Note: the PDK is modified. The flow below ran on IHP SG13G2 with a modified .lib file, in which the cells' delays, pin capacitances and power were randomly rescaled. The results are therefore not those of the original IHP SG13G2. The other PDK files (.lef, .gds, wire RC) are unchanged.

==> src/rtl/spi_pkg.sv <==
// Shared types and default timing for the SPI mode-0 byte master.
package spi_pkg;

   typedef enum logic [2:0] {
      IDLE,
      SETUP,
      BIT_LO,
      BIT_HI,
      GAP,
      HOLD
   } state_t;

   // {CPOL, CPHA}
   localparam logic [1:0] SPI_MODE0 = 2'b00;

   localparam int CLK_DIV_DEF  = 5;
   localparam int CS_SETUP_DEF = 5;
   localparam int CS_HOLD_DEF  = 5;
   localparam int GAP_MIN_DEF  = 10;

   function automatic int max_of(input int a, input int b);
      return (a > b) ? a : b;
   endfunction

endpackage

==> src/rtl/spi_sck_gen.sv <==
// Phase timer for the SPI master: counts clk cycles in the current phase and
// flags the last cycle of the phase and the first cycle of the SCK-high phase.
module spi_sck_gen #(
   parameter int CNT_W = 4
) (
   input  logic             clk,
   input  logic             rst,
   input  logic             clear,
   input  logic             hi_phase,
   input  logic [CNT_W-1:0] term,
   output logic             phase_end,
   output logic             rise
);

   localparam logic [CNT_W-1:0] ONE = CNT_W'(1);

   logic [CNT_W-1:0] cnt_reg;

   always_ff @(posedge clk or posedge rst) begin
      if (rst) begin
         cnt_reg <= '0;
      end else if (clear || phase_end) begin
         cnt_reg <= '0;
      end else begin
         cnt_reg <= cnt_reg + ONE;
      end
   end

   assign phase_end = (cnt_reg == term);
   assign rise      = hi_phase && (cnt_reg == '0);

endmodule

==> src/rtl/spi_master_byte.sv <==
// SPI mode-0 byte master with a valid/ready command port and framed chip select.
// Define SPI_MASTER_LOOPBACK_EN to feed the MISO sampler from internal MOSI.
module spi_master_byte
   import spi_pkg::*;
#(
   parameter int CLK_DIV  = CLK_DIV_DEF,
   parameter int CS_SETUP = CS_SETUP_DEF,
   parameter int CS_HOLD  = CS_HOLD_DEF,
   parameter int GAP_MIN  = GAP_MIN_DEF
) (
   input  logic       clk,
   input  logic       rst,
   input  logic       tx_valid,
   output logic       tx_ready,
   input  logic [7:0] tx_data,
   input  logic       tx_last,
   output logic       rx_valid,
   output logic [7:0] rx_data,
   output logic       frame_done,
   output logic       busy,
   output logic       spi_cs,
   output logic       spi_sck,
   output logic       spi_mosi,
   input  logic       spi_miso
);

   localparam int MAX_T = max_of(max_of(CLK_DIV, CS_SETUP), max_of(CS_HOLD, GAP_MIN));
   localparam int CNT_W = $clog2(MAX_T);

   localparam logic [CNT_W-1:0] T_DIV   = CNT_W'(CLK_DIV - 1);
   localparam logic [CNT_W-1:0] T_SETUP = CNT_W'(CS_SETUP - 1);
   localparam logic [CNT_W-1:0] T_HOLD  = CNT_W'(CS_HOLD - 1);
   localparam logic [CNT_W-1:0] T_GAP   = CNT_W'(GAP_MIN - 1);

   state_t     state_reg, state_next;
   logic [7:0] tx_sh_reg, tx_sh_next;
   logic [7:0] rx_sh_reg, rx_sh_next;
   logic [7:0] rx_data_reg, rx_data_next;
   logic [2:0] bit_reg, bit_next;
   logic       last_reg, last_next;
   logic       gap_done_reg, gap_done_next;
   logic       rx_valid_reg, rx_valid_next;
   logic       frame_done_reg, frame_done_next;
   logic       ready_en_reg;

   logic [CNT_W-1:0] term;
   logic             phase_end;
   logic             sck_rise;
   logic             accept;
   logic             miso_bit;

`ifdef SPI_MASTER_LOOPBACK_EN
   logic unused_miso;
   assign unused_miso = spi_miso;
   assign miso_bit    = spi_mosi;
`else
   assign miso_bit = spi_miso;
`endif

   always_comb begin
      term = '0;
      case (state_reg)
         SETUP:          term = T_SETUP;
         BIT_LO, BIT_HI: term = T_DIV;
         GAP:            term = T_GAP;
         HOLD:           term = T_HOLD;
         default:        term = '0;
      endcase
   end

   spi_sck_gen #(
      .CNT_W(CNT_W)
   ) u_sck_gen (
      .clk      (clk),
      .rst      (rst),
      .clear    (state_next != state_reg),
      .hi_phase (state_reg == BIT_HI),
      .term     (term),
      .phase_end(phase_end),
      .rise     (sck_rise)
   );

   // ready_en keeps tx_ready low while rst is held and for the first cycle after.
   assign tx_ready   = ready_en_reg &&
                       ((state_reg == IDLE) || ((state_reg == GAP) && gap_done_reg));
   assign accept     = tx_valid && tx_ready;
   assign spi_cs     = (state_reg == IDLE);
   assign busy       = !spi_cs;
   assign spi_sck    = (state_reg == BIT_HI) ^ SPI_MODE0[1];
   assign spi_mosi   = (state_reg == IDLE) ? 1'b0 : tx_sh_reg[7];
   assign rx_valid   = rx_valid_reg;
   assign rx_data    = rx_data_reg;
   assign frame_done = frame_done_reg;

   always_comb begin
      state_next      = state_reg;
      tx_sh_next      = tx_sh_reg;
      rx_sh_next      = rx_sh_reg;
      rx_data_next    = rx_data_reg;
      bit_next        = bit_reg;
      last_next       = last_reg;
      gap_done_next   = gap_done_reg;
      rx_valid_next   = 1'b0;
      frame_done_next = 1'b0;
      case (state_reg)
         IDLE: begin
            if (accept) begin
               tx_sh_next = tx_data;
               last_next  = tx_last;
               state_next = SETUP;
            end
         end
         SETUP: begin
            if (phase_end) begin
               bit_next   = 3'd7;
               state_next = BIT_LO;
            end
         end
         BIT_LO: begin
            if (phase_end) state_next = BIT_HI;
         end
         BIT_HI: begin
            if (sck_rise) rx_sh_next = {rx_sh_reg[6:0], miso_bit};
            if (phase_end) begin
               if (bit_reg == 3'd0) begin
                  rx_valid_next = 1'b1;
                  rx_data_next  = rx_sh_reg;
                  gap_done_next = 1'b0;
                  state_next    = last_reg ? HOLD : GAP;
               end else begin
                  bit_next   = bit_reg - 3'd1;
                  tx_sh_next = {tx_sh_reg[6:0], 1'b0};
                  state_next = BIT_LO;
               end
            end
         end
         GAP: begin
            // The timer keeps wrapping while waiting; gap_done latches the first expiry.
            if (phase_end) gap_done_next = 1'b1;
            if (accept) begin
               tx_sh_next = tx_data;
               last_next  = tx_last;
               bit_next   = 3'd7;
               state_next = BIT_LO;
            end
         end
         HOLD: begin
            if (phase_end) begin
               frame_done_next = 1'b1;
               state_next      = IDLE;
            end
         end
         default: state_next = IDLE;
      endcase
   end

   always_ff @(posedge clk or posedge rst) begin
      if (rst) begin
         state_reg <= IDLE;
      end else begin
         state_reg <= state_next;
      end
   end

   always_ff @(posedge clk or posedge rst) begin
      if (rst) begin
         tx_sh_reg      <= '0;
         rx_sh_reg      <= '0;
         rx_data_reg    <= '0;
         bit_reg        <= '0;
         last_reg       <= 1'b0;
         gap_done_reg   <= 1'b0;
         rx_valid_reg   <= 1'b0;
         frame_done_reg <= 1'b0;
         ready_en_reg   <= 1'b0;
      end else begin
         tx_sh_reg      <= tx_sh_next;
         rx_sh_reg      <= rx_sh_next;
         rx_data_reg    <= rx_data_next;
         bit_reg        <= bit_next;
         last_reg       <= last_next;
         gap_done_reg   <= gap_done_next;
         rx_valid_reg   <= rx_valid_next;
         frame_done_reg <= frame_done_next;
         ready_en_reg   <= 1'b1;
      end
   end

endmodule

==> config.mk <==
export PLATFORM = ihp-sg13g2
export DESIGN_NAME = spi_master_byte
export DESIGN_NICKNAME = d
export VERILOG_FILES = /design/src/rtl/spi_pkg.sv /design/src/rtl/spi_sck_gen.sv /design/src/rtl/spi_master_byte.sv
export SDC_FILE = /design/constraint.sdc
export NUM_CORES = 1
export LEC_CHECK = 0
export ABC_AREA = 1
export BUFFER_PORTS_ARGS = -buffer_cell sg13g2_buf_2
export CAP_MARGIN = 40
export CORE_UTILIZATION = 53
export CTS_BUF_LIST = sg13g2_buf_8
export DETAILED_ROUTE_END_ITERATION = 8
export GPL_TIMING_DRIVEN = 0
export LIB_FILES = /design/modified/sg13g2_stdcell_typ_1p20V_25C.lib
export PLACE_DENSITY_LB_ADDON = 0.15
export SETUP_SLACK_MARGIN = 0.2
export SLEW_MARGIN = 20
export SYNTH_ARGS = -nofsm -noshare
export SYNTH_HDL_FRONTEND = slang
export SYNTH_HIERARCHICAL = 1
export SYNTH_SLANG_ARGS = --single-unit
==> constraint.sdc <==
create_clock -name clk -period 1.2 [get_ports clk]
set_input_delay 0.06 -clock clk [delete_from_list [all_inputs] [get_ports clk]]
set_output_delay 0.06 -clock clk [all_outputs]
set_load 0.01 [all_outputs]
==> ihp-sg13g2_excerpts/config.mk <==
# Some lines of ihp-sg13g2/config.mk
# The design's config.mk overrides what is set with ?=.
export DONT_USE_CELLS += \
sg13g2_lgcp_1 \
sg13g2_sighold \
sg13g2_slgcp_1 \
sg13g2_dfrbp_2
export IO_PLACER_V ?= Metal2
export IO_PLACER_H ?= Metal3
export MIN_ROUTING_LAYER    ?= Metal2
export MAX_ROUTING_LAYER    ?= Metal5
==> ihp-sg13g2_excerpts/tech.lef <==
# Some lines of ihp-sg13g2/lef/sg13g2_tech.lef
LAYER Metal2
  TYPE ROUTING ;
  DIRECTION VERTICAL ;
  PITCH 0.48 ;
  WIDTH 0.20 ;
END Metal2
LAYER Metal3
  TYPE ROUTING ;
  DIRECTION HORIZONTAL ;
  PITCH 0.42 ;
  WIDTH 0.20 ;
END Metal3
LAYER Metal4
  TYPE ROUTING ;
  DIRECTION VERTICAL ;
  PITCH 0.48 ;
  WIDTH 0.20 ;
END Metal4
LAYER Metal5
  TYPE ROUTING ;
  DIRECTION HORIZONTAL ;
  PITCH 0.42 ;
  WIDTH 0.20 ;
END Metal5
# Some lines of ihp-sg13g2/lef/sg13g2_stdcell.lef
SITE CoreSite
  CLASS CORE ;
  SIZE 0.48 BY 3.78 ;
END CoreSite
==> ihp-sg13g2_excerpts/setRC.tcl <==
# Some lines of ihp-sg13g2/setRC.tcl
# Resistance in kohm and capacitance in pF, per um of wire. Final timing uses extracted values instead.
set_layer_rc -layer Metal2 -resistance 2.53519E-03 -capacitance 1.69121E-04
set_layer_rc -layer Metal3 -resistance 1.54329E-03 -capacitance 1.82832E-04
set_layer_rc -layer Metal4 -resistance 6.31424E-04 -capacitance 1.66454E-04
set_layer_rc -layer Metal5 -resistance 6.84051E-04 -capacitance 8.57431E-05
set_wire_rc -signal -resistance 2.07259E-03 -capacitance 1.73072E-04
set_wire_rc -clock -resistance 2.48603E-03 -capacitance 1.44812E-04
==> ihp-sg13g2_excerpts/modified/cells.lib <==
/* modified .lib (not the original values) */
/* Excerpt of the modified library that the flow read. Cells: for some kinds of gate, the type with
   the most instances after synthesis of run 1. Some cells of the worst setup path after synthesis
   of run 1 are included. Some of that path's arcs have their delay table, with only the index
   points near the path's slews and loads. Of an arc's conditions, only those that set its delay on
   the path are kept. Further tables are examples, with their first few index points only.
   Everything else is left out. */
/* /design/modified/sg13g2_stdcell_typ_1p20V_25C.lib (modified) */
library (sg13g2_stdcell_typ_1p20V_25C) {
  delay_model : table_lookup;
  capacitive_load_unit (1,pf);
  leakage_power_unit : "1pW";
  time_unit : "1ns";
  voltage_unit : "1V";
  nom_voltage : 1.2;
  power_lut_template (POWER_7x7ds1) {
    variable_1 : input_transition_time;
    variable_2 : total_output_net_capacitance;
  }
  lu_table_template (TIMING_DELAY_7x7ds1) {
    variable_1 : input_net_transition;
    variable_2 : total_output_net_capacitance;
  }
  power_lut_template (passive_POWER_7x1ds1) {
    variable_1 : input_transition_time;
  }
  cell (sg13g2_a21oi_1) {
    area : 9.072;
    cell_leakage_power : 97.3055;
    pin (Y) {
      direction : "output";
      function : "!((A1*A2)+B1)";
    }
    pin (A1) {
      direction : "input";
      capacitance : 0.00313448;
      rise_capacitance : 0.00310536;
      fall_capacitance : 0.0031636;
    }
    pin (A2) {
      direction : "input";
      capacitance : 0.00317147;
      rise_capacitance : 0.00321965;
      fall_capacitance : 0.00312329;
    }
    pin (B1) {
      direction : "input";
      capacitance : 0.00299342;
      rise_capacitance : 0.00306675;
      fall_capacitance : 0.0029201;
    }
  }
  cell (sg13g2_a22oi_1) {
    area : 10.8486;
    pin (Y) {
      direction : "output";
      function : "!((A1*A2)+(B1*B2))";
      timing () {
        related_pin : "A2";
        timing_sense : negative_unate;
        timing_type : combinational;
        when : "(A1 * B1)";
        cell_rise (TIMING_DELAY_7x7ds1) {
          index_1 ("0.0186, 0.0966");
          index_2 ("0.001, 0.0234, 0.039");
          values ( \
            "0.0435879, 0.136441, 0.199966", \
            "0.0649204, 0.160425, 0.224343" \
          );
        }
      }
    }
    pin (A1) {
      direction : "input";
      capacitance : 0.00322775;
      rise_capacitance : 0.00320379;
      fall_capacitance : 0.00325172;
    }
    pin (A2) {
      direction : "input";
      capacitance : 0.00321952;
      rise_capacitance : 0.00327294;
      fall_capacitance : 0.0031661;
    }
    pin (B1) {
      direction : "input";
      capacitance : 0.00315938;
      rise_capacitance : 0.00330205;
      fall_capacitance : 0.00301673;
    }
    pin (B2) {
      direction : "input";
      capacitance : 0.00313601;
      rise_capacitance : 0.00320194;
      fall_capacitance : 0.00307008;
    }
  }
  cell (sg13g2_buf_4) {
    area : 14.5152;
    cell_leakage_power : 215.907;
    pin (X) {
      direction : "output";
      function : "A";
      timing () {
        related_pin : "A";
        timing_sense : positive_unate;
        timing_type : combinational;
        cell_rise (TIMING_DELAY_7x7ds1) {
          index_1 ("0.0186, 0.0966, 0.174");
          index_2 ("0.001, 0.0936");
          values ( \
            "0.0488953, 0.101066", \
            "0.0776678, 0.130654", \
            "0.0980276, 0.15272" \
          );
        }
      }
    }
    pin (A) {
      direction : "input";
      capacitance : 0.00525705;
      rise_capacitance : 0.00548006;
      fall_capacitance : 0.00503406;
    }
  }
  cell (sg13g2_dfrbpq_1) {
    area : 48.9888;
    cell_leakage_power : 433.939;
    pin (Q) {
      direction : "output";
      function : "IQ";
      timing () {
        related_pin : "CLK";
        timing_sense : non_unate;
        timing_type : rising_edge;
        cell_rise (TIMING_DELAY_7x7ds1) {
          index_1 ("0.0186, 0.0966, 0.174");
          index_2 ("0.001, 0.0234, 0.039");
          values ( \
            "0.121923, 0.172814, 0.2066", \
            "0.151229, 0.202568, 0.236445", \
            "0.171251, 0.222495, 0.256363" \
          );
        }
      }
    }
    pin (CLK) {
      direction : "input";
      capacitance : 0.00351749;
      rise_capacitance : 0.00377107;
      fall_capacitance : 0.00322165;
      internal_power () {
        rise_power (passive_POWER_7x1ds1) {
          index_1 ("0.0186, 0.0966, 0.174");
          values ( \
            "0.0150236, 0.0144983, 0.0145342" \
          );
        }
      }
    }
    pin (D) {
      direction : "input";
      capacitance : 0.00180292;
      rise_capacitance : 0.0017901;
      fall_capacitance : 0.00181574;
    }
    pin (RESET_B) {
      direction : "input";
      capacitance : 0.00646006;
      rise_capacitance : 0.00647267;
      fall_capacitance : 0.00644954;
    }
    ff (IQ,IQN) {
      clear : "RESET_B'";
      clocked_on : "CLK";
      next_state : "D";
    }
  }
  cell (sg13g2_inv_1) {
    area : 5.4432;
    cell_leakage_power : 37.1719;
    pin (Y) {
      direction : "output";
      function : "!(A)";
      timing () {
        related_pin : "A";
        timing_sense : negative_unate;
        timing_type : combinational;
        cell_fall (TIMING_DELAY_7x7ds1) {
          index_1 ("0.0186, 0.0966, 0.174, 0.3294");
          index_2 ("0.001, 0.0234, 0.039");
          values ( \
            "0.0137198, 0.0497823, 0.0735595", \
            "0.0273821, 0.0813165, 0.107283", \
            "0.0347807, 0.104808, 0.135359", \
            "0.044138, 0.13996, 0.179371" \
          );
        }
      }
    }
    pin (A) {
      direction : "input";
      capacitance : 0.00381371;
      rise_capacitance : 0.00388254;
      fall_capacitance : 0.00374489;
    }
  }
  cell (sg13g2_mux2_1) {
    area : 18.144;
    cell_leakage_power : 165.047;
    pin (X) {
      direction : "output";
      function : "(!S*A0)+(S*A1)";
      timing () {
        related_pin : "A0";
        timing_sense : positive_unate;
        timing_type : combinational;
        cell_rise (TIMING_DELAY_7x7ds1) {
          index_1 ("0.0186, 0.0966");
          index_2 ("0.001, 0.0234, 0.039");
          values ( \
            "0.0544337, 0.103091, 0.133675", \
            "0.0789026, 0.127789, 0.15844" \
          );
        }
      }
    }
    pin (A0) {
      direction : "input";
      capacitance : 0.00397619;
      rise_capacitance : 0.0040369;
      fall_capacitance : 0.00391545;
    }
    pin (A1) {
      direction : "input";
      capacitance : 0.00412499;
      rise_capacitance : 0.00418547;
      fall_capacitance : 0.00406452;
    }
    pin (S) {
      direction : "input";
      capacitance : 0.00722194;
      rise_capacitance : 0.00728812;
      fall_capacitance : 0.00715576;
    }
  }
  cell (sg13g2_nand2_1) {
    area : 7.2576;
    cell_leakage_power : 59.3093;
    pin (Y) {
      direction : "output";
      function : "!(A*B)";
      timing () {
        related_pin : "B";
        timing_sense : negative_unate;
        timing_type : combinational;
        cell_rise (TIMING_DELAY_7x7ds1) {
          index_1 ("0.0186, 0.0966");
          index_2 ("0.001, 0.0234, 0.039");
          values ( \
            "0.0198593, 0.0676777, 0.100152", \
            "0.0391775, 0.100105, 0.13351" \
          );
        }
      }
      internal_power () {
        related_pin : "B";
        rise_power (POWER_7x7ds1) {
          index_1 ("0.0186, 0.0966");
          index_2 ("0.001, 0.0234, 0.039");
          values ( \
            "0.00147698, 0.00158869, 0.00157", \
            "0.00136147, 0.00148561, 0.00148955" \
          );
        }
      }
    }
    pin (A) {
      direction : "input";
      capacitance : 0.0043289;
      rise_capacitance : 0.00439146;
      fall_capacitance : 0.00426633;
    }
    pin (B) {
      direction : "input";
      capacitance : 0.00446718;
      rise_capacitance : 0.00464405;
      fall_capacitance : 0.0042903;
    }
  }
  cell (sg13g2_nor2_1) {
    area : 7.2576;
    cell_leakage_power : 79.6066;
    pin (Y) {
      direction : "output";
      function : "!(A+B)";
    }
    pin (A) {
      direction : "input";
      capacitance : 0.00410492;
      rise_capacitance : 0.00406644;
      fall_capacitance : 0.00414339;
    }
    pin (B) {
      direction : "input";
      capacitance : 0.00394073;
      rise_capacitance : 0.00404024;
      fall_capacitance : 0.00384121;
    }
  }
  cell (sg13g2_nor3_2) {
    area : 16.3296;
    pin (Y) {
      direction : "output";
      function : "!(A+B+C)";
      timing () {
        related_pin : "C";
        timing_sense : negative_unate;
        timing_type : combinational;
        cell_rise (TIMING_DELAY_7x7ds1) {
          index_1 ("0.0186, 0.0966");
          index_2 ("0.001, 0.0468");
          values ( \
            "0.0333345, 0.182539", \
            "0.0500597, 0.203644" \
          );
        }
      }
    }
    pin (A) {
      direction : "input";
      capacitance : 0.00777558;
      rise_capacitance : 0.00768678;
      fall_capacitance : 0.00786438;
    }
    pin (B) {
      direction : "input";
      capacitance : 0.00776493;
      rise_capacitance : 0.0077627;
      fall_capacitance : 0.00776714;
    }
    pin (C) {
      direction : "input";
      capacitance : 0.007522;
      rise_capacitance : 0.00775325;
      fall_capacitance : 0.00729073;
    }
  }
  cell (sg13g2_o21ai_1) {
    area : 9.072;
    cell_leakage_power : 79.7832;
    pin (Y) {
      direction : "output";
      function : "!((A1+A2)*B1)";
      timing () {
        related_pin : "A1";
        timing_sense : negative_unate;
        timing_type : combinational;
        cell_rise (TIMING_DELAY_7x7ds1) {
          index_1 ("0.0186, 0.0966");
          index_2 ("0.001, 0.0234");
          values ( \
            "0.0414417, 0.138649", \
            "0.0591159, 0.15874" \
          );
        }
      }
      internal_power () {
        related_pin : "B1";
        rise_power (POWER_7x7ds1) {
          index_1 ("0.0186, 0.0966, 0.174");
          index_2 ("0.001, 0.0234, 0.039");
          values ( \
            "0.00176066, 0.00229458, 0.00228666", \
            "0.00160122, 0.0020492, 0.00208971", \
            "0.00175537, 0.00189881, 0.00204057" \
          );
        }
      }
    }
    pin (A1) {
      direction : "input";
      capacitance : 0.00445045;
      rise_capacitance : 0.00457272;
      fall_capacitance : 0.00432817;
    }
    pin (A2) {
      direction : "input";
      capacitance : 0.00440959;
      rise_capacitance : 0.00465635;
      fall_capacitance : 0.00416283;
    }
    pin (B1) {
      direction : "input";
      capacitance : 0.00423671;
      rise_capacitance : 0.0043555;
      fall_capacitance : 0.00411792;
    }
  }
  cell (sg13g2_or2_1) {
    area : 9.072;
    cell_leakage_power : 55.1496;
    pin (X) {
      direction : "output";
      function : "(A+B)";
      timing () {
        related_pin : "A";
        timing_sense : positive_unate;
        timing_type : combinational;
        cell_rise (TIMING_DELAY_7x7ds1) {
          index_1 ("0.0186, 0.0966");
          index_2 ("0.001, 0.0234");
          values ( \
            "0.0366384, 0.0795216", \
            "0.0607948, 0.104018" \
          );
        }
      }
    }
    pin (A) {
      direction : "input";
      capacitance : 0.0025675;
      rise_capacitance : 0.00255767;
      fall_capacitance : 0.00257732;
    }
    pin (B) {
      direction : "input";
      capacitance : 0.002389;
      rise_capacitance : 0.00244292;
      fall_capacitance : 0.00233508;
    }
  }
  cell (sg13g2_tiehi) {
    area : 7.2576;
    cell_leakage_power : 41.8076;
    pin (L_HI) {
      direction : "output";
      function : "1";
    }
  }
  cell (sg13g2_xnor2_1) {
    area : 14.5152;
    cell_leakage_power : 97.3835;
    pin (Y) {
      direction : "output";
      function : "!(A^B)";
      timing () {
        related_pin : "A";
        timing_sense : non_unate;
        timing_type : combinational;
        cell_rise (TIMING_DELAY_7x7ds1) {
          index_1 ("0.0186, 0.0966, 0.174");
          index_2 ("0.001, 0.0234");
          values ( \
            "0.0576599, 0.1976", \
            "0.0868541, 0.231698", \
            "0.10499, 0.261149" \
          );
        }
      }
    }
    pin (A) {
      direction : "input";
      capacitance : 0.00579044;
      rise_capacitance : 0.00582463;
      fall_capacitance : 0.00575626;
    }
    pin (B) {
      direction : "input";
      capacitance : 0.00524096;
      rise_capacitance : 0.0052629;
      fall_capacitance : 0.00521902;
    }
  }
}
The following results are with the modified .lib, not the original.
== Yosys cells after proc, flatten, opt, wreduce, memory -nomap -nowiden ==
Cells that the tools add are included.

* Reductions and logical operators: 21
* Equality and inequality tests: 14
* $add $sub $neg: 2
* Mux-type cells: 30

{| class="wikitable"
|+ Operators by type and width
! operator !! number
|-
| 3-bit 2-to-1 mux || 11
|-
| 8-bit 2-to-1 mux || 3
|-
| 3-bit one-hot mux with 6 select lines || 1
|-
| 8-bit one-hot mux with 2 select lines || 1
|-
| 1-bit 2-to-1 mux || 10
|-
| 3-bit one-hot mux with 3 select lines || 1
|-
| 2-bit inequality test (second input constant) || 4
|-
| 4-bit one-hot mux with 2 select lines || 1
|-
| 4-bit AND reduction || 2
|-
| 3-bit by 2-bit == test with 1-bit output (second input constant) || 2
|-
| 3-bit == test (second input constant) || 2
|-
| 3-bit logical NOT || 2
|-
| 2-bit by 1-bit inequality test with 1-bit output (second input constant) || 3
|-
| 5-bit AND reduction || 1
|-
| 4-bit by 1-bit adder with 4-bit output (second input constant) || 1
|-
| 4-bit == test || 1
|-
| 1-bit logical AND || 4
|-
| 4-bit logical NOT || 1
|-
| 4-bit 2-to-1 mux || 1
|-
| 2-bit AND reduction || 2
|-
| 2-bit nonzero test || 2
|-
| 4-bit OR reduction || 1
|-
| 3-bit by 1-bit == test with 1-bit output (second input constant) || 1
|-
| 3-bit inequality test || 1
|-
| other kinds (7) || 8
|}

* Output and inout bits: 15
* Input bits: 13
* Register bits after elaboration: 39

== Logic depth before layout (Yosys ltp) ==
Gate-level depths: netlist of run 1.

* Word-level depth: 10
* Gate-level depth with buffers: 16
* Gate-level depth less buffers: 16

== Hierarchy ==
Netlist of run 1, hierarchy kept.

{| class="wikitable"
|+ Modules (own cells, without submodules)
! module !! instances !! area each (sq um) !! cells an instance
|-
| spi_master_byte || 1 || 3,028.2 || 190
|-
| spi_sck_gen || 1 || 489.9 || 37
|}

== Worst setup path before layout of run 1 ==
OpenSTA, ideal clock, no wires.

* Path kind: reg2reg
* Start point: register state_reg[2]
* End point: register u_sck_gen.cnt_reg[1]
* Required time: 1.105 ns
* Path slack: -0.027 ns
* Period minus slack after synthesis: 1.227 ns
* Arrival time: 1.132 ns
* Cell stages (with the launch flop): 14
* Library setup time: 0.095 ns
* Cell sequence: dfrbpq_1 inv_1 nor3_2 nand2_1 nand2_1 nand2_2 nor2_2 inv_1 a22oi_1 inv_1 a21oi_1 a21oi_1 o21ai_1 nor3_1

* Elaborated cells on any way between the ends: 23
* Classes of those cells: 7 x eq/ne; 9 x mux; 7 x reduce/logical

{| class="wikitable"
|+ RTL lines
! what !! RTL line !! text
|-
| from (decl) || spi_master_byte.sv:35 || <nowiki>state_t state_reg, state_next;</nowiki>
|-
| from (signal assigned) || spi_master_byte.sv:161 || <nowiki>state_reg <= state_next;</nowiki>
|-
| 3-bit == test (tied with other cells) || spi_master_byte.sv:62 || <nowiki>case (state_reg)</nowiki>
|-
| 4-bit OR reduction (no line) || -- ||
|-
| 4-bit one-hot mux with 2 select lines (*) || spi_master_byte.sv:62 ||
|-
| 4-bit == test (*) || spi_sck_gen.sv:29 || <nowiki>assign phase_end = (cnt_reg == term);</nowiki>
|-
| net phase_end || spi_master_byte.sv:47 || <nowiki>logic phase_end;</nowiki>
|-
| 3-bit 2-to-1 mux (on tied branches) || -- ||
|-
| 3-bit one-hot mux with 6 select lines || spi_master_byte.sv:105 || <nowiki>case (state_reg)</nowiki>
|-
| 3-bit inequality test || spi_master_byte.sv:76 || <nowiki>.clear (state_next != state_reg),</nowiki>
|-
| 1-bit logical OR (*) || spi_sck_gen.sv:22 || <nowiki>end else if (clear || phase_end) begin</nowiki>
|-
| 4-bit 2-to-1 mux (*) || spi_sck_gen.sv:22 ||
|-
| to (signal assigned) || spi_sck_gen.sv:25 || <nowiki>cnt_reg <= cnt_reg + ONE;</nowiki>
|-
| to (decl) || spi_sck_gen.sv:17 || <nowiki>logic [CNT_W-1:0] cnt_reg;</nowiki>
|}

The timed path passes the listed nets; every way through them passes the cells marked *.
A chain may end at the register's enable or synchronous reset.

== Worst setup path after layout of run 1 ==
* Start point: register state_reg[0]
* End point: register bit_reg[2]

* Elaborated cells on any way between the ends: 20
* Classes of those cells: 10 x eq/ne; 2 x mux; 8 x reduce/logical

{| class="wikitable"
|+ RTL lines
! what !! RTL line !! text
|-
| 3-bit == test (tied with other cells) || spi_master_byte.sv:62 ||
|-
| 4-bit OR reduction (no line) || -- ||
|-
| 4-bit one-hot mux with 2 select lines (*) || spi_master_byte.sv:62 ||
|-
| 4-bit == test (*) || spi_sck_gen.sv:29 ||
|-
| net phase_end || spi_master_byte.sv:47 ||
|-
| 2-bit by 1-bit inequality test with 1-bit output (no line) / 2-bit inequality test (equally long branches) || -- ||
|-
| 5-bit AND reduction (no line) (*) || -- ||
|-
| to (signal assigned) || spi_master_byte.sv:180 || <nowiki>bit_reg <= bit_next;</nowiki>
|-
| to (decl) || spi_master_byte.sv:39 || <nowiki>logic [2:0] bit_reg, bit_next;</nowiki>
|}

Marks and branches as above.

== Cells and area after synthesis of run 1, for the excerpt's cell types ==
{| class="wikitable"
|+ Instances and area
! library cell !! number !! area (sq um)
|-
| dfrbpq_1 || 39 || 1,910.6
|-
| inv_1 || 32 || 174.2
|-
| nand2_1 || 30 || 217.7
|-
| o21ai_1 || 29 || 263.1
|-
| nor2_1 || 22 || 159.7
|-
| a21oi_1 || 20 || 181.4
|-
| nor3_2 || 3 || 49.0
|-
| buf_4 || 3 || 43.5
|-
| xnor2_1 || 2 || 29.0
|-
| or2_1 || 2 || 18.1
|-
| mux2_1 || 1 || 18.1
|-
| a22oi_1 || 1 || 10.8
|-
| tiehi || 1 || 7.3
|-
| other types (15) || 42 || 435.5
|-
| all cells || 227 || 3,518.1
|}

== Slew, load and delay along the worst setup path after synthesis of run 1 ==
OpenSTA, ideal clock, no wires.

* Path kind: reg2reg
* Clock arrival at the launching flip-flop: 0.0000 ns

{| class="wikitable"
|+ Arcs
! library cell !! timing arc !! edge in and out !! input slew (ns) !! fanout !! output load (pF) !! cell delay (ns) !! output arrival (ns)
|-
| dfrbpq_1 || CLK -> Q || rise -> rise || 0.0000 || 7 || 0.0328 || 0.1860 || 0.1860
|-
| inv_1 || A -> Y || rise -> fall || 0.1097 || 5 || 0.0227 || 0.0834 || 0.2694
|-
| nor3_2 || C -> Y || fall -> rise || 0.0622 || 7 || 0.0273 || 0.1297 || 0.3991
|-
| nand2_1 || B -> Y || rise -> fall || 0.1485 || 1 || 0.0043 || 0.0648 || 0.4640
|-
| nand2_1 || B -> Y || fall -> rise || 0.0389 || 1 || 0.0089 || 0.0430 || 0.5070
|-
| nand2_2 || B -> Y || rise -> fall || 0.0396 || 1 || 0.0079 || 0.0416 || 0.5486
|-
| nor2_2 || A -> Y || fall -> rise || 0.0295 || 8 || 0.0310 || 0.0956 || 0.6442
|-
| inv_1 || A -> Y || rise -> fall || 0.1046 || 8 || 0.0321 || 0.0985 || 0.7427
|-
| a22oi_1 || A2 -> Y || fall -> rise || 0.0788 || 2 || 0.0082 || 0.0907 || 0.8334
|-
| inv_1 || A -> Y || rise -> fall || 0.0785 || 1 || 0.0029 || 0.0285 || 0.8619
|-
| a21oi_1 || B1 -> Y || fall -> rise || 0.0188 || 2 || 0.0075 || 0.0590 || 0.9208
|-
| a21oi_1 || A1 -> Y || rise -> fall || 0.0649 || 1 || 0.0043 || 0.0511 || 0.9720
|-
| o21ai_1 || A1 -> Y || fall -> rise || 0.0378 || 4 || 0.0161 || 0.1117 || 1.0837
|-
| nor3_1 || A -> Y || rise -> fall || 0.1194 || 1 || 0.0018 || 0.0483 || 1.1320
|}

* Arrival time: 1.1320 ns
* Required time: 1.1054 ns
* Path slack: -0.0265 ns

The following results are with the modified .lib, not the original.
==> impl_metrics.tcl, run 1 <==
set metrics [dict create \
    outcome "completed" \
    start_kind "flop" \
    ff2ff_setup_slack_ns 0.09 \
    yosysWarningCount 4 \
    switchingPower_uw 1920 \
    place_congestion 0.469 \
    syn_area_sq_mm 0.00352 \
    whs_path_depth 3 \
    max_stage_delay_ns 0.15 \
    timing.rr.end "bit_reg[2]" \
    hold_violations 0 \
    cp-end-kind "flop" \
    leakagePower_uw 0.103 \
    antenna_found_initial 0 \
    grtUsageTotal_pct 7.15 \
    finalWirelength_mm 6.79 \
    critPathMaxFanout 8 \
    fin_area_sq_mm 0.00479 \
    port-buffer-count 27 \
    max_freq_ghz 0.901 \
    num_antenna_cells 0 \
    insertion_delay_ns 0.12 \
    clkPwrFrac_pct 13.8 \
    cts_sinks 39 \
    critPathRequiredTime_ns 1.23 \
    drtIter0Drc 140 \
    p_per_area_mw_per_mm2 1360 \
    drtPass1Iterations 4 \
    cts_tree "built" \
    nFillCells 287 \
    final_cell_mix "dfrbpq_1, buf_2, buf_1" \
    grt_max_degree 9 \
    clockRootBuffer "buf_8" \
    clkTransAtPathRegs_ns 0.02 \
    p_comb_share_pct 31.7 \
    hp-start "tx_data[0]" \
    crit_arrival_ns 1.14 \
    h-tree-depth 3 \
    cts_hold_buf 0 \
    grt_pass1_vias 1779 \
    fin_util_pct 74.4 \
    overflow 0 \
    drv_fanout 0 \
    initial_utilization_pct 54.6 \
    crit_chain "buf_2 -> nor3_2 -> buf_2 -> nand2_2 -> nand2_2 -> nand2_2 -> nor2_2 -> inv_4 -> o21ai_1 -> nand2_1 -> nor2_2 -> buf_2 -> o21ai_1" \
    die_area_sq_mm 0.0136 \
    die_width_um 116 \
    drive_gt1_share_pct 37.5 \
    netSwitchingFraction_pct 29.4 \
    avgSynthCellArea_sq_um 15.5 \
    worstMarginPinSlew_ns 0.201 \
    synth-seq-cells 39 \
    final_max_slew_viol_count 0 \
    hpwl_mm 4.27 \
    pwr-share-seq_pct 54.5 \
    r2r_cells 13 \
    postRouteAntennaNets 0 \
    areaGrowthSynthToFinish_pct 36.2 \
    seq_area_frac_synth_pct 54.3 \
    via_per_inst 5.61 \
    crit_type "reg2reg" \
    tap_cells 0 \
    finalCritPeriodShare_pct 92.5 \
    clock_path_buffers 2 \
    final_common_cell "dfrbpq_1" \
    dr_total_vias 1795 \
    avgRoutedWirePerCell_um 21.2 \
    p_int_uw 4610 \
    cp-startpoint "state_reg[0]" \
    coreArea_sq_mm 0.00644 \
    vdd_drop_max_uv 9940 \
    holdPathEnd "tx_sh_reg[0]" \
    yosysUniqueCellTypes 28 \
    finalSetupViolCount 0 \
    die_h_um 116 \
    drv_cap 0 \
    relSlewSlack_pct 92.0 \
    finClkSkew_ns 0.00238 \
    syn_inst 227 \
    final_nets 328 \
    grt_setup_unrepaired "true" \
    period_minus_slack_ns 1.11 \
    drc_errors 0 \
    timing.rr.start "state_reg[0]" \
    grt_pass1_wl_mm 10.9 \
    boundaryPins 28 \
    slowest_stage "dfrbpq_2" \
    hold_path.class "in2reg" \
    rows 21 \
    cts_buffers 9 \
    setup_tns_ns 0 \
    place_area_sq_mm 0.00388 \
]
==> metrics by stage <==
step	hold WS, ns	setup slack, ns	power, uW	instances
global route	0.0528	0.00363	6840	320
CTS	0.0500	0.0980	6220	307
floorplan	0.132	0.107	4620	228
global placement	0.181	-0.0967	4970	255
detailed placement	0.183	-0.304	5040	266
finish	0.0553	0.0901	6520	320
==> Yosys cell counts <==
master	instances	area, sq um
buf_1	1	7.26
mux2_1	1	18.1
nand3b_1	1	12.7
nor3_2	3	49.0
a22oi_1	1	10.8
inv_1	32	174
inv_4	1	10.9
buf_4	3	43.5
nor3_1	9	81.6
nand2_2	4	43.5
dfrbpq_1	39	1910
inv_8	1	18.1
xnor2_1	2	29.0
a21oi_2	1	14.5
o21ai_1	29	263
buf_8	1	23.6
nand3_1	6	54.4
nand2b_1	6	54.4
nand2_1	30	218
tiehi	1	7.26
tielo	1	7.26
nor2_1	22	160
a21oi_1	20	181
or2_1	2	18.1
inv_2	1	7.26
nor2_2	7	76.2
nor2b_1	1	9.07
nand2b_2	1	14.5
==> worst max path at each step <==
stage / endpoint / slack [ns]
after floorplan: u_sck_gen/cnt_reg[1] / 0.11
after global placement: state_reg[2] / -0.1
after detailed placement: state_reg[2] / -0.30
after CTS: u_sck_gen/cnt_reg[0] / 0.1
after global routing: bit_reg[2] / 0.004
final: bit_reg[2] / 0.09
==> routing by layer <==
| metal | wire [um] | global-route usage (%) | vias up |
|---|---|---|---|
| Metal1 | - | - | 936 |
| Metal5 | 0 | 0 | - |
| Metal3 | 2620 | 9.72 | 73 |
| Metal4 | 411 | 0.246 | 0 |
| Metal2 | 3750 | 20.1 | 786 |
==> timing repair <==
| action | 4_1_cts | 5_1_grt |
|---|---|---|
| setup endpoints to repair | 34 | 34 |
| setup buffers | 25 | 13 |
| cloned | 0 | 0 |
| pin swaps | 23 | 16 |
| gates resized for setup | 34 | 29 |
==> layout make-up <==
type / count / area (sq um) / share of cell area (%)
plain buffers: 5 / 105 / 2.20
clock buffers: 9 / 212 / 4.43
clock inverters: 7 / 38.1 / 0.795
inverters: 35 / 229 / 4.77
multi-input cells: 146 / 1490 / 31.1
flip-flops and latches: 39 / 1920 / 40.0
tie cells: 3 / 21.8 / 0.455
repair buffers: 76 / 780 / 16.3
==> power by group through the flow <==
| stage | combinational (uW) | clock, uW | sequential (uW) |
|---|---|---|---|
| CTS | 1760 | 913 | 3550 |
| global route | 2270 | 972 | 3590 |
| floorplan | 1060 | 0 | 3560 |
| global placement | 1390 | 0 | 3580 |
| detailed placement | 1450 | 0 | 3580 |
| finish | 2070 | 898 | 3560 |
==> critical path, delay by kind of cell, from the launching register on <==
kind | cells | cell delay [ns]
buffers and inverters | 4 | 0.26
AND/OR/NAND/NOR | 7 | 0.47
flip-flops | 1 | 0.15
AO/OA/AOI/OAI | 2 | 0.15
==> cells by family (layout without fill, tap and decap cells) <==
family                    after synthesis  in the layout  synth area share [%]
AOI/OAI and AO/OA                      51             51                  13.4
DFF                                    39             39                  54.3
and+or+nand+nor                        92             92                  22.5
other                                   2              3                 0.413
buffers and inverters                  40            132                  8.10
xor gates and xnor gates                2              2                 0.825
muxes                                   1              1                 0.516
Note: power is estimated with default switching activity, not from simulation.
==> run 2, diff against run 1 <==
Settings changed: ABC_AREA 1 to not set, CORE_UTILIZATION 53 to 52.
The following results are with the modified .lib, not the original.
==> impl_metrics.tcl, run 2 <==
set metrics [dict create \
    vdd_drop_max_uv 9200 \
    grt_max_degree 9 \
    grt_pass1_wl_mm 9.91 \
    ys.flop_type "dfrbpq_1" \
    crit_type "reg2reg" \
    drtPass1Iterations 4 \
    finalWirelength_mm 6.33 \
    clockRootBuffer "buf_8" \
    timing.rr.end "tx_sh_reg[6]" \
    worst_slack_ns 0.0454 \
    grtUsageTotal_pct 6.68 \
    seq_area_frac_synth_pct 55.8 \
    cts_buffers 9 \
    finClkSkew_ns 0.00277 \
    via_per_inst 6.11 \
    grt_pass1_vias 1505 \
    critical_path.top_delay_family "simple AND/OR/NAND/NOR gates" \
    areaGrowthSynthToFinish_pct 29.1 \
    yosysTopAreaCell "dfrbpq_1" \
    drtIter0Drc 127 \
    port-buffer-count 27 \
    cts_tree "built" \
    setup_tns_ns 0 \
    die_h_um 116 \
    boundaryPins 28 \
    critPathMaxFanout 8 \
    final_common_cell "dfrbpq_1" \
    whs_path_depth 2 \
    tap_cells 0 \
    synth-seq-cells 39 \
    r2r_cells 11 \
    grt_setup_unrepaired "true" \
    relSlewSlack_pct 89.8 \
    hpwl_mm 4.10 \
    ff2ff_setup_slack_ns 0.05 \
    clkTransAtPathRegs_ns 0.02 \
    hold_path.class "in2reg" \
    drive_gt1_share_pct 30.9 \
    postRouteAntennaNets 0 \
    finalSetupViolCount 0 \
    overflow 0 \
    leakagePower_uw 0.113 \
    place_congestion 0.491 \
    synth_fp_nets 179 \
    critPathRequiredTime_ns 1.23 \
    syn_inst 166 \
    max_stage_delay_ns 0.15 \
    drc_errors 0 \
    cts_hold_buf 0 \
    nFillCells 302 \
    start_kind "flop" \
    worstMarginPinSlew_ns 0.255 \
    period_minus_slack_ns 1.15 \
    syn_area_sq_mm 0.00342 \
    clock_path_buffers 2 \
    yosysUniqueCellTypes 33 \
    synth_commonest_cells "dfrbpq_1, mux2_1, o21ai_1" \
    final_cell_mix "dfrbpq_1, buf_2, mux2_1" \
    die_area_sq_mm 0.0135 \
    hp-start "tx_last" \
    final_nets 252 \
    cp_num_buf_inv 3 \
    synth_top_area_share_pct 55.8 \
    insertion_delay_ns 0.13 \
    p_per_area_mw_per_mm2 1300 \
    antenna_found_initial 0 \
    drv_fanout 0 \
    coreArea_sq_mm 0.00640 \
    crit_arrival_ns 1.19 \
    drv_cap 0 \
    hold_violations 0 \
    slowest_stage "dfrbpq_2" \
    synth.most_common_cell "dfrbpq_1" \
    synthTopCellsByArea "dfrbpq_1, mux2_1, o21ai_1, xor2_1, nor3_1" \
    cts_sinks 39 \
    h-tree-depth 3 \
    dr_total_vias 1484 \
    die_width_um 116 \
    holdPathEnd "last_reg" \
    total_power_uw 5740 \
    outcome "completed" \
    crit_chain "buf_8 -> buf_16 -> nor2b_2 -> or2_1 -> xor2_1 -> nor4_2 -> buf_2 -> nand2_2 -> nor3_2 -> nor2_2 -> mux2_1" \
    rows 21 \
    final_max_slew_viol_count 0 \
    dp_worst_setup_slack_ns -0.252 \
    finalCritPeriodShare_pct 96.2 \
    timing.rr.start "state_reg[0]" \
    initial_utilization_pct 53.5 \
    avgSynthCellArea_sq_um 20.6 \
    cp-end-kind "flop" \
    max_freq_ghz 0.866 \
    yosysWarningCount 4 \
    num_antenna_cells 0 \
    avgRoutedWirePerCell_um 26.0 \
]
[run 2: cell count changes after synthesis, sizes merged, moves of 4 or more]
cell,delta
nor4,+4
xor2,+6
nand2,-26
inv,-25
nand3,-5
nor2,-22
a21oi,-17
nor2b,+6
o21ai,-18
and2,+4
mux2,+30
[run 2: worst reg2reg max path, delay by kind of cell (launching register included)]
kind / cells / stage delay (ns)
and+or+nand+nor: 6 / 0.49
buffers and inverters: 3 / 0.21
DFF: 1 / 0.15
muxes: 1 / 0.12
xor gates and xnor gates: 1 / 0.11
[run 2: report_power, final]
group / total, uW / switching (uW) / internal, uW
clock: 901 / 435 / 466
sequential: 3310 / 227 / 3080
combinational: 1530 / 739 / 792
total: 5740 / 1400 / 4340
[run 2: layout make-up]
class / count / area, sq um / area share (%)
buffer: 5 / 92.5 / 2.09
timing repair buffer: 62 / 668 / 15.1
inverter: 10 / 67.1 / 1.52
clock inverter: 6 / 32.7 / 0.739
sequential: 39 / 1920 / 43.3
clock buffer: 9 / 212 / 4.80
multi-input combinational: 110 / 1420 / 32.1
tie: 2 / 14.5 / 0.328
[run 2: routing by layer]
layer	global-route usage, %	wire length [um]
Metal5	0	0
Metal4	0.0351	165
Metal3	9.88	2520
Metal2	17.9	3640
[run 2: worst max path at each step]
stage | from | to | slack (ns) | cells past startpoint
floorplan | state_reg[0] | tx_sh_reg[1] | -0.03 | 9
global placement | state_reg[1] | tx_sh_reg[1] | -0.22 | 9
detailed placement | state_reg[0] | rx_data[0] | -0.25 | 10
CTS | state_reg[0] | tx_sh_reg[6] | 0.04 | 11
global route | state_reg[1] | tx_sh_reg[6] | -0.02 | 9
finish | state_reg[0] | tx_sh_reg[6] | 0.05 | 11
[run 2: cells by family after synthesis]
family,after synthesis,share of synthesized area [%]
and+or+nand+nor,49,14.0
DFF,39,55.8
muxes,31,16.4
AOI/OAI and AO/OA,23,6.83
buffers and inverters,15,3.50
xor gates and xnor gates,7,2.97
other,2,0.424
[run 2: metrics by stage]
step                      instance area, sq um  hold slack, ns  cells  utilization [%]
after floorplan                           3470           0.154    166                -
after global placement                    3710           0.200    193             58.0
after detailed placement                  3780           0.199    203             59.1
after CTS                                 4280          0.0619    235             66.9
after global routing                      4420          0.0596    243             69.0
final                                     4420          0.0744    243             69.0
[run 2: timing repair]
item                       CTS  global route
gates resized for setup     20            12
setup buffers               17             8
gates cloned                 0             0
pin swaps                   11             5
setup endpoints to repair   29            29
